[config.mk]
export PLATFORM = asap7
export DESIGN_NAME = alu_op_sequencer
export DESIGN_NICKNAME = d
export VERILOG_FILES = /design/src/rtl/alu_op_sequencer.sv
export SDC_FILE = /design/constraint.sdc
export NUM_CORES = 1
export LEC_CHECK = 0
export ABC_AREA = 1
export BUFFER_PORTS_ARGS = -buffer_cell BUFx4_ASAP7_75t_R
export CAP_MARGIN = 20
export CORE_MARGIN = 1.5
export CORE_UTILIZATION = 45
export CORNER = BC
export CTS_CLUSTER_DIAMETER = 10
export DETAILED_ROUTE_END_ITERATION = 8
export GPL_TIMING_DRIVEN = 0
export PLACE_DENSITY = 0.75
export SYNTH_ARGS = -nofsm -noshare
export SYNTH_HDL_FRONTEND = slang
export SYNTH_SLANG_ARGS = --single-unit
[constraint.sdc]
# times in ps, capacitances in fF
create_clock -name clk -period 190 [get_ports clk]
set_input_delay 28.5 -clock clk [delete_from_list [all_inputs] [get_ports clk]]
set_output_delay 28.5 -clock clk [all_outputs]
set_load 5 [all_outputs]
[src/rtl/alu_op_sequencer.sv]
// alu_op_sequencer: serializes op/a/b onto the ALU start/inbus/outbus/finish protocol; ALU_SEQ_TIMEOUT_EN enables the WAIT timeout
module alu_op_sequencer #(
  parameter int WIDTH = 16,
  parameter int OPW = 4,
  parameter int TIMEOUT_CYCLES = 4096
) (
  input  logic             clk,
  input  logic             rst,
  input  logic             req_valid,
  output logic             req_ready,
  input  logic [OPW-1:0]   req_op,
  input  logic [WIDTH-1:0] req_a,
  input  logic [WIDTH-1:0] req_b,
  output logic             rsp_valid,
  input  logic             rsp_ready,
  output logic [WIDTH-1:0] rsp_hi,
  output logic [WIDTH-1:0] rsp_lo,
  output logic [3:0]       rsp_flags,
  output logic             rsp_err,
  output logic             alu_rst_b,
  output logic             alu_start,
  output logic [OPW-1:0]   alu_s,
  output logic [WIDTH-1:0] alu_inbus,
  input  logic [WIDTH-1:0] alu_outbus,
  input  logic             alu_finish,
  input  logic             alu_negative,
  input  logic             alu_zero,
  input  logic             alu_carry,
  input  logic             alu_overflow
);
  typedef enum logic [2:0] {IDLE, ARST, SETUP, OPA, OPB, WAIT, CAP1, RESP} state_t;
  state_t state;
  logic [OPW-1:0] op;
  logic [WIDTH-1:0] a, b;
  logic two_word;
`ifdef ALU_SEQ_TIMEOUT_EN
  logic [15:0] cnt;
`else
  logic unused_timeout;
  assign unused_timeout = ^TIMEOUT_CYCLES;
`endif
  always_ff @(posedge clk) begin
    if (rst) begin
      state <= IDLE;
      req_ready <= 1'b0;
      rsp_valid <= 1'b0;
      rsp_hi <= '0;
      rsp_lo <= '0;
      rsp_flags <= '0;
      rsp_err <= 1'b0;
      alu_rst_b <= 1'b1;
      alu_start <= 1'b0;
      alu_s <= '0;
      alu_inbus <= '0;
      op <= '0;
      a <= '0;
      b <= '0;
      two_word <= 1'b0;
`ifdef ALU_SEQ_TIMEOUT_EN
      cnt <= '0;
`endif
    end else begin
      case (state)
        IDLE: begin
          req_ready <= 1'b1;
          if (req_valid && req_ready) begin
            op <= req_op;
            a <= req_a;
            b <= req_b;
            two_word <= req_op == OPW'(2) || req_op == OPW'(3);
            req_ready <= 1'b0;
            rsp_err <= 1'b0;
            alu_rst_b <= 1'b0;
            state <= ARST;
          end
        end
        ARST: begin
          alu_rst_b <= 1'b1;
          alu_s <= op;
          state <= SETUP;
        end
        SETUP: begin
          alu_start <= 1'b1;
          alu_inbus <= a;
          state <= OPA;
        end
        OPA: begin
          alu_start <= 1'b0;
          alu_inbus <= b;
          state <= OPB;
        end
        OPB: begin
`ifdef ALU_SEQ_TIMEOUT_EN
          cnt <= '0;
`endif
          state <= WAIT;
        end
        WAIT: begin
          if (alu_finish) begin
            rsp_flags <= {alu_negative, alu_zero, alu_carry, alu_overflow};
            if (two_word) begin
              rsp_hi <= alu_outbus;
              state <= CAP1;
            end else begin
              rsp_hi <= '0;
              rsp_lo <= alu_outbus;
              rsp_valid <= 1'b1;
              state <= RESP;
            end
          end
`ifdef ALU_SEQ_TIMEOUT_EN
          else begin
            cnt <= cnt + 16'd1;
            if (cnt == 16'(TIMEOUT_CYCLES - 1)) begin
              alu_rst_b <= 1'b0;
              rsp_err <= 1'b1;
              rsp_hi <= '0;
              rsp_lo <= '0;
              rsp_flags <= '0;
              rsp_valid <= 1'b1;
              state <= RESP;
            end
          end
`endif
        end
        CAP1: begin
          rsp_lo <= alu_outbus;
          rsp_valid <= 1'b1;
          state <= RESP;
        end
        RESP: begin
          alu_rst_b <= 1'b1;
          if (rsp_ready) begin
            rsp_valid <= 1'b0;
            state <= IDLE;
          end
        end
        default: state <= IDLE;
      endcase
    end
  end
endmodule
After elaboration in Yosys (flattened, before gate mapping) --
Index checks and enable logic that the tools add are counted.
Cells by class: mux-type cells 18, eq/ne operators 13, reduce and logical (&&, ||, !) cells 14
Operators by type and width (count):
- one-hot mux 16 bit (2 select lines) | 2
- 2-to-1 mux 16 bit | 3
- one-hot mux 3 bit (8 select lines) | 1
- == test 3 bit, second input constant | 4
- 2-to-1 mux 3 bit | 3
- == test 4 x 2 -> 1 bit, second input constant | 2
- != test 2 bit, second input constant | 4
- == test 3 x 2 -> 1 bit, second input constant | 2
- 2-to-1 mux 1 bit | 6
- AND reduction 2 bit | 3
- AND reduction 3 bit | 2
- nonzero test 2 bit | 3
- one-hot mux 1 bit (2 select lines) | 2
- AND reduction 4 bit | 1
- == test 3 x 1 -> 1 bit, second input constant | 1
- logical NOT 3 bit | 1
- one-hot mux 1 bit (3 select lines) | 1
- nonzero test 3 bit | 1
- OR reduction 2 bit | 1
- logical AND 1 bit | 1
- logical OR 1 bit | 1
Word-level totals: bits in registers 100, output and inout port bits 61, input bits 61

Logic depth before layout (Yosys ltp) --
Gate-level depths: netlist of the first run.
depth in word-level cells 4, mapped depth 9

Worst setup path after synthesis of the first run --
OpenSTA, ideal clock, no wires.
path kind register to register, from register state[0], to register rsp_hi[0], setup time 13.9 ps, cell stages (with the launch flop) 10, slack 20.7 ps, data required time 176.1 ps, path buffers 3, data arrival time 155.5 ps, path through DFFHQNx1 -> BUFx6f -> INVx5 -> NAND2x2 -> NOR2x2 -> AND3x1 -> BUFx6f -> BUFx12f -> NAND2x1 -> AOI21x1
Between the ends: longest elaborated chain between the ends 2
RTL lines:
- start: declaration | line 32 | state_t state;
- start signal: assignment | line 44 | state <= IDLE;
- start signal: assignment | line 74 | state <= ARST;
- start signal: assignment | line 80 | state <= SETUP;
- == test 3 bit | line 63 | case (state)
- AND reduction 2 bit (no line)
- end signal: assignment | line 102 | rsp_hi <= alu_outbus;
- end: declaration | line 16 | output logic [WIDTH-1:0] rsp_hi,
No other way between the ends. A chain may end at the register's enable or synchronous reset.

Worst setup path after layout of the first run --
from register state[2], to register alu_inbus[7]
Between the ends: longest elaborated chain between the ends 2, elaborated cells between the ends (all ways) 4
RTL lines:
- == test 3 x 2 -> 1 bit | line 63
- one-hot mux 16 bit (2 select lines) / nonzero test 2 bit (equally long branches)
- end signal: assignment | line 54 | alu_inbus <= '0;
- end signal: assignment | line 84 | alu_inbus <= a;
- end signal: assignment | line 89 | alu_inbus <= b;
- end: declaration | line 23 | output logic [WIDTH-1:0] alu_inbus,
Parallel ways exist; a longest one is shown, timed or not.

==> results.md, run 1 <==
- Status: finished, final reports clean
- Largest net degree at the start of global routing: 18
- Die W: 15.3 µm
- Worst R2R Path Depth: 8
- TritonRoute pass-1 iters: 3
- CTS H-tree depth: 3
- Reg2reg end: alu_inbus[7]
- Placed cell count: 715
- Async SR Flop Fraction: 0
- Final setup violating endpoints: 0
- Critical path type: reg2reg
- Mapped Area: 68.4 µm²
- Final Slew Violations: 0
- Max_slew headroom: 0.805
- WL M2: 590 µm
- Later-pin clock latency in the skew report: 50 ps
- CP Data Arrival Time: 221 ps
- I/O pins: 122
- Crit path largest cell delay: 40 ps
- Post-layout minimum cycle time: 183 ps
- Worst setup endpoint: alu_inbus[7]
- DIE HEIGHT: 15.3 µm
- M4 wire length: 118 µm
- Cell Pwr Density: 29700 mW/mm²
- Synth warnings: 1
- Crit end category: flop
- Post-DR vias/cell: 6.16
- Antenna diode count: 0
- Area grow syn2layout: 30.4%
- Initial core utilization: 0.458
- GR Overflow Total: 0
- Core area: 150 µm²
- RSZ-0062 raised after global routing: no
- Overall power: 2.65 mW
- Layout cell share with drive strength beyond 1: 0.409
- Clk slew on worst S/H paths: 22 ps
- Max VDD drop: 7.25 mV
- Syn Inst Count: 507
- Rows: 45
- Critical Path Source Type: flop
- DRC: 0
- Top_reg_cell synth: DFFHQNx1
- Critical path, cell by cell: BUFx6f, INVx4, NOR2x1, INVx2, BUFx3, BUFx4f, NAND2x1, AOI21x1
- Critical path required time: 228 ps
- Post-synth cell types: 27
- Die Area: 235 µm²
- Syn_area_per_cell: 0.135 µm²
- CTS buffer count: 9
- Hold WC Path Type: in2reg
- Crit path buffers/inverters: 5
- Dpl hpwl: 1.15 mm
- Final Hold Fails: 0
- Fmax: 5470 MHz
- R2r startpoint: state[2]
- Fin Setup TNS: 0 ps
- Vias in the first global route: 4844
- Crit path depth: 8
- Vias: 4843
- Largest delay contributor family on the critical path: buffers and inverters
- Worst hold stages: 4
- Final ANT Viol Nets: 0
- Max-cap violations: 0
- Fin cells: 786
- Slowest cell on crit path: DFFHQNx1
- Clock skew: 3.00 ps
- DR iter-0 viols: 121
- GRT Util Overall: 0.0789
- Final clock period utilization by the worst path: 0.963
- M3 wire len: 677 µm
- DRT Wirelength: 1.46 mm
- Critical Path Start: state[2]
- Net count after synthesis: 568
- Leakage power: 59.1 nW
- Clock Tree Root: BUFx4
- Post-synthesis sequential area ratio: 0.426
- First-pass GRT wire length: 2.36 mm
- CTS tree: built
- Actual slew at the worst max-slew pin: 62.5 ps
- DR WL/cell: 1.86 µm
- Global placement routability congestion: 0.552
- Critical Path Fanout Max: 10
- Fin nets: 752
- Worst reg-to-reg setup slack: 7 ps
- IO buf count: 118
- #FFs+latches synth: 100
- CTS max path bufs: 2
- Total clock sinks: 100
==> routing by layer <==
metal | GRT usage | part of all wire
M7 | 0 | 0
M6 | 0 | 0
M5 | 0.0308 | 0.050
M4 | 0.0233 | 0.081
M3 | 0.152 | 0.46
M2 | 0.179 | 0.40
==> through the flow <==
| step | util | hold WS (ps) | setup WS (ps) | instance area (µm²) |
|---|---|---|---|---|
| final | 0.597 | 5.70 | 7.11 | 89.3 |
| after global routing | 0.597 | 4.30 | 0.694 | 89.3 |
| after CTS | 0.596 | 3.75 | 4.84 | 89.1 |
| after detailed placement | 0.556 | 36.3 | 8.52 | 83.1 |
| after global placement | 0.556 | 35.9 | 9.29 | 83.1 |
| after floorplan | - | 31.3 | 20.7 | 68.4 |
==> cell families after synthesis <==
logic type	synth area share
DFF	0.426
AOI/OAI and AO/OA	0.314
and+or+nand+nor	0.149
buffers and inverters	0.111
other	0.000639
==> flip-flops by register name, summed over array words and instances, names as in the netlist, 3 cells and up <==
| name | flops |
|---|---|
| a | 16 |
| alu_inbus | 16 |
| b | 16 |
| rsp_hi | 16 |
| rsp_lo | 16 |
| alu_s | 4 |
| op | 4 |
| rsp_flags | 4 |
| state | 3 |
==> where the power goes <==
group	total, mW	internal (mW)	switching, mW
sequential	1.13	1.05	0.0796
clock	0.498	0.207	0.291
combinational	1.03	0.456	0.570
total	2.65	1.71	0.941
==> cells in the mapped netlist (all sizes together) (2+ instances only) <==
library cell | count | area, µm²
NAND2 | 61 | 5.51
AND2 | 2 | 0.175
OA211 | 6 | 0.700
AOI21 | 91 | 10.6
AND3 | 3 | 0.262
NOR2 | 10 | 0.933
DFFHQN | 100 | 29.2
INV | 73 | 3.32
OAI21 | 25 | 2.92
OA21 | 38 | 3.88
NAND3 | 19 | 3.05
BUF | 40 | 4.26
AO21 | 34 | 2.97
==> layout by cell type (no fill, tap or decap), types with 9 or more instances in the layout <==
cell type,Yosys,final
BUFx4,0,127
DFFHQNx1,100,100
AOI21x1,91,91
BUFx2,18,72
INVx1,69,69
NAND2x1,58,58
OA21x2,38,38
AO21x1,34,34
OAI21x1,25,25
NAND3x1,19,19
BUFx3,10,10
NOR2x1,9,9
==> area by class of cell <==
class                           count  area, µm²
Sequential cell                   100       29.2
Multi-Input combinational cell    293       31.7
Clock inverter                      5      0.714
Timing Repair Buffer              173       16.1
Fill cell                         786       60.3
Inverter                           73       3.32
Clock buffer                       11       1.39
Buffer                             40       4.29
Tap cell                           90       2.62
Tie cell                            1     0.0437
==> how the worst min path moves through the flow <==
stage            startpoint            to
6_report          req_op[3]         op[3]
3_3_place_gp   rsp_flags[3]  rsp_flags[3]
5_1_grt           req_b[12]         b[12]
2_1_floorplan     req_op[1]         op[1]
3_5_place_dp   rsp_flags[1]  rsp_flags[1]
4_1_cts           req_op[3]         op[3]
==> tightest hold or removal path, delay by kind of cell <==
kind	cells	cell delay, ps
AO/OA/AOI/OAI	2	19
buffers and inverters	2	21
==> repair_timing <==
item	CTS	global route
hold buffers	54	0
setup buffers	0	1
hold endpoints to repair	54	0
resized for setup	0	1
endpoints found under the setup margin	0	15
No activity file was read; power rests on OpenSTA's default activity.
==> run 2: changes to the inputs <==
Settings changed: PLACE_DENSITY 0.75 to unset, PLACE_DENSITY_LB_ADDON set to 0.1, REMOVE_ABC_BUFFERS set to 1.
==> results.md, run 2 (synthesized netlist as in run 1, its figures left out) <==
- Area grow syn2layout: 31.0%
- Final Hold Fails: 0
- Global placement routability congestion: 0.539
- Most common cell after layout, fill and taps aside: BUFx4
- Critical path type: in2reg
- IO buf count: 120
- Clk pwr share: 0.203
- RSZ-0062 raised after global routing: yes
- Layout cell share with drive strength beyond 1: 0.418
- Rows: 45
- Worst hold stages: 3
- Actual slew at the worst max-slew pin: 280 ps
- Crit end category: flop
- GR Overflow Total: 0
- Clock Tree Root: BUFx4
- DR WL/cell: 1.80 µm
- Max VDD drop: 9.26 mV
- Cell Pwr Density: 31100 mW/mm²
- DIE HEIGHT: 15.3 µm
- Die W: 15.3 µm
- Sw Ratio: 0.350
- Hold WC Path Type: in2reg
- CP Data Arrival Time: 249 ps
- CTS buffer count: 9
- DP Area: 79.5 µm²
- Vias in the first global route: 4671
- Die Area: 235 µm²
- Fmax: 4970 MHz
- Final clock period utilization by the worst path: 1.06
- Final Slew Violations: 0
- Later-pin clock latency in the skew report: 50 ps
- DRT Wirelength: 1.41 mm
- First-pass GRT wire length: 2.24 mm
- Final worst slack: -11.4 ps
- DRC: 0
- I/O pins: 122
- Post-DR vias/cell: 6.25
- Largest net degree at the start of global routing: 87
- Initial core utilization: 0.458
- Max-cap violations: 0
- Antenna diode count: 0
- Critical path required time: 238 ps
- Status: complete, but fails checks
- CTS max path bufs: 2
- Internal: 1.81 mW
- CTS H-tree depth: 3
- Total clock sinks: 100
- Design area: 89.7 µm²
- Clk slew on worst S/H paths: 24 ps
- Commonest cells after routing, fill and taps aside: BUFx4 (128), DFFHQNx1 (97), AOI21x1 (91), INVx1 (68), NAND2x1 (57)
- Worst reg-to-reg setup slack: 4 ps
- Final ANT Viol Nets: 0
- Psw: 0.975 mW
- Leakage power: 60.1 nW
- Worst R2R Path Depth: 7
- Final setup violating endpoints: 12
- Dpl hpwl: 897 µm
- Critical Path Source Type: input pin
- Fin nets: 749
- Failing checks: setup timing
- TritonRoute pass-1 iters: 4
- Core area: 150 µm²
- Max_slew headroom: 0.124
- Vias: 4891
- Post-layout minimum cycle time: 201 ps
- Fin Setup TNS: -91.8 ps
- Clock skew: 3.01 ps
- GRT Util Overall: 0.0755
- Sequential share of power: 0.411
- Comb pwr share: 0.386
- CTS tree: built
- Critical Path Fanout Max: 86
- DR iter-0 viols: 118
run 2: metrics by stage:
stage                     total power, mW   util  setup slack [ps]  hold slack [ps]  cells
after global placement               2.09  0.528              -152             36.0    677
after CTS                            2.77  0.593             0.811             4.99    775
after global routing                 2.87  0.600             -2.38             3.10    783
after floorplan                      1.85      -              -112             23.2    467
final                                2.79  0.600             -11.4             6.81    783
after detailed placement             2.10  0.531              -151             36.2    679
run 2: per-layer routing:
metal  part of all wire  wire length (µm)  vias up  GRT usage
M4                0.095               133       74     0.0279
M2                 0.39               551     2562      0.164
M3                 0.46               647      253      0.145
M1                    -                 -     2002          -
M6                    0                 0        0          0
M7                    0                 0        -          0
M5                0.053                74        0     0.0329
run 2: area by class of cell:
| type | count | area (µm²) |
|---|---|---|
| clock buffer | 11 | 1.79 |
| tie | 1 | 0.0437 |
| multi-input combinational | 297 | 32.5 |
| timing repair buffer | 206 | 19.6 |
| fill | 792 | 59.9 |
| clock inverter | 5 | 0.452 |
| sequential | 100 | 29.2 |
| tap | 90 | 2.62 |
| inverter | 73 | 3.38 |
run 2: critical path: stages:
cell     delay, ps
BUFx4f          51
INVx2           58
OA211x2         52
run 2: power groups by stage:
stage               Clock, mW  Combinational [mW]  Sequential, mW
floorplan                   0               0.664            1.19
global placement            0               0.888            1.20
detailed placement          0               0.900            1.20
CTS                     0.575                1.05            1.15
global route            0.596                1.12            1.15
finish                  0.566                1.08            1.15
run 2: what timing repair did:
action,in CTS,in global routing
resized for setup,14,6
pin swaps,11,0
hold buffers,54,0
gates cloned,4,0
hold endpoints to repair,55,0
setup endpoints to repair,100,65
setup buffers,22,8
run 2: worst paths after layout:
| path | endpoint | startpoint |
|---|---|---|
| hold / removal | a[14] | req_a[14] |
| setup / recovery | req_ready | rst |
| hold reg to reg | rsp_flags[3] | rsp_flags[3] |
| setup reg to reg | rsp_lo[7] | state[0] |
==> run 3: changes to the inputs <==
Settings changed: MAX_ROUTING_LAYER set to M5, SKIP_LAST_GASP set to 1.
==> results.md, run 3 (synthesized netlist as in run 1, its figures left out) <==
- Post-DR vias/cell: 6.21
- GRT Util Overall: 0.0981
- Final Slew Violations: 0
- Vias: 4867
- Final clock period utilization by the worst path: 0.965
- Antenna diode count: 0
- Design area: 89.7 µm²
- Initial core utilization: 0.458
- CTS H-tree depth: 3
- GR Overflow Total: 0
- Max VDD drop: 9.32 mV
- DIE HEIGHT: 15.3 µm
- DR iter-0 viols: 107
- CTS tree: built
- Clock skew: 3.14 ps
- I/O pins: 122
- Post-layout minimum cycle time: 183 ps
- Psw: 0.971 mW
- Layout cell share with drive strength beyond 1: 0.416
- Max-cap violations: 0
- Cell Pwr Density: 31100 mW/mm²
- RSZ-0062 raised after global routing: no
- Area grow syn2layout: 31.0%
- Status: finished, final reports clean
- Global routing usage on M2: 0.165
- Clock Tree Root: BUFx4
- Critical path required time: 227 ps
- Crit end category: flop
- Final ANT Viol Nets: 0
- Clk slew on worst S/H paths: 24 ps
- DP Area: 79.5 µm²
- IO buf count: 120
- DRT Wirelength: 1.41 mm
- DRC: 0
- Sequential share of power: 0.409
- Top Usage Layer GRT: M2
- DR WL/cell: 1.79 µm
- CP Data Arrival Time: 221 ps
- Dpl hpwl: 897 µm
- Leakage power: 60.2 nW
- R2r startpoint: state[0]
- Clk pwr share: 0.203
- Die W: 15.3 µm
- Max_slew headroom: 0.0924
- Critical Path Start: state[0]
- Critical path type: reg2reg
- Critical Path Fanout Max: 10
- Fmax: 5450 MHz
- Rows: 45
- Later-pin clock latency in the skew report: 50 ps
- Overall power: 2.79 mW
- Final setup violating endpoints: 0
- Critical Path Source Type: flop
- Largest net degree at the start of global routing: 87
- Most common cell after layout, fill and taps aside: BUFx4
- Sw Ratio: 0.348
- Total clock sinks: 100
- Hold WC Path Type: in2reg
- Actual slew at the worst max-slew pin: 290 ps
- Core area: 150 µm²
- Final Hold Fails: 0
- CTS max path bufs: 2
- Global placement routability congestion: 0.590
- Vias in the first global route: 4672
- Die Area: 235 µm²
- M3 Track Usage GR: 0.143
- TritonRoute pass-1 iters: 4
- Comb pwr share: 0.389
- Internal: 1.82 mW
- M4 usage: 0.0250
- Commonest cells after routing, fill and taps aside: BUFx4 (128), DFFHQNx1 (97), AOI21x1 (91), INVx1 (68), NAND2x1 (58)
- Fin nets: 750
- Worst Hold Launch: req_a[6]
- CTS buffer count: 9
- First-pass GRT wire length: 2.23 mm
[run 3: through the flow]
step / setup TNS (ps) / worst slack (ps) / hold WS (ps) / utilization / std cells
after floorplan: -6216 / -112 / 23.2 / - / 467
after global placement: -10223 / -152 / 36.0 / 0.528 / 677
after detailed placement: -10022 / -152 / 36.2 / 0.531 / 679
after CTS: 0 / 0.727 / 4.97 / 0.593 / 775
after global routing: 0 / 0.105 / 3.09 / 0.600 / 784
final: 0 / 6.65 / 7.19 / 0.600 / 784
[run 3: worst max-delay path, stage by stage (launching register included)]
cell	delay [ps]
DFFHQNx3	53
BUFx6f	17
INVx6	6
NAND2x2	11
NOR2x2	17
AOI21x1	19
BUFx10	23
NAND3x1	9
AOI21x1	9
[run 3: power by group through the flow]
stage,clock (mW),sequential [mW],combinational [mW]
6_report,0.565,1.14,1.08
5_1_grt,0.595,1.15,1.13
4_1_cts,0.575,1.15,1.05
3_5_place_dp,0,1.20,0.900
3_3_place_gp,0,1.20,0.888
2_1_floorplan,0,1.19,0.664
[run 3: area by class of cell]
type	count	area (µm²)
Fill cell	792	59.9
Multi-Input combinational cell	297	32.4
Sequential cell	100	29.2
Timing Repair Buffer	207	19.8
Inverter	73	3.38
Tap cell	90	2.62
Clock buffer	11	1.79
Clock inverter	5	0.452
Tie cell	1	0.0437
[run 3: layer usage]
metal	wire [µm]	vias up
M1	-	2004
M2	575	2573
M3	635	214
M4	111	76
M5	85	0
M6	0	0
M7	0	-
[run 3: worst paths after layout]
check | to | slack [ps] | depth (start not counted)
max | rsp_lo[8] | 7 | 8
min | a[6] | 7 | 3
max reg2reg | rsp_lo[8] | 7 | 8
min reg2reg | rsp_flags[3] | 37 | 1
[run 3: timing repair]
action	in CTS	in global routing
hold buffers	54	0
gates cloned	4	0
hold endpoints to repair	55	0
pin swaps	11	1
setup buffers	22	9
endpoints found under the setup margin	100	64
resized for setup	14	3
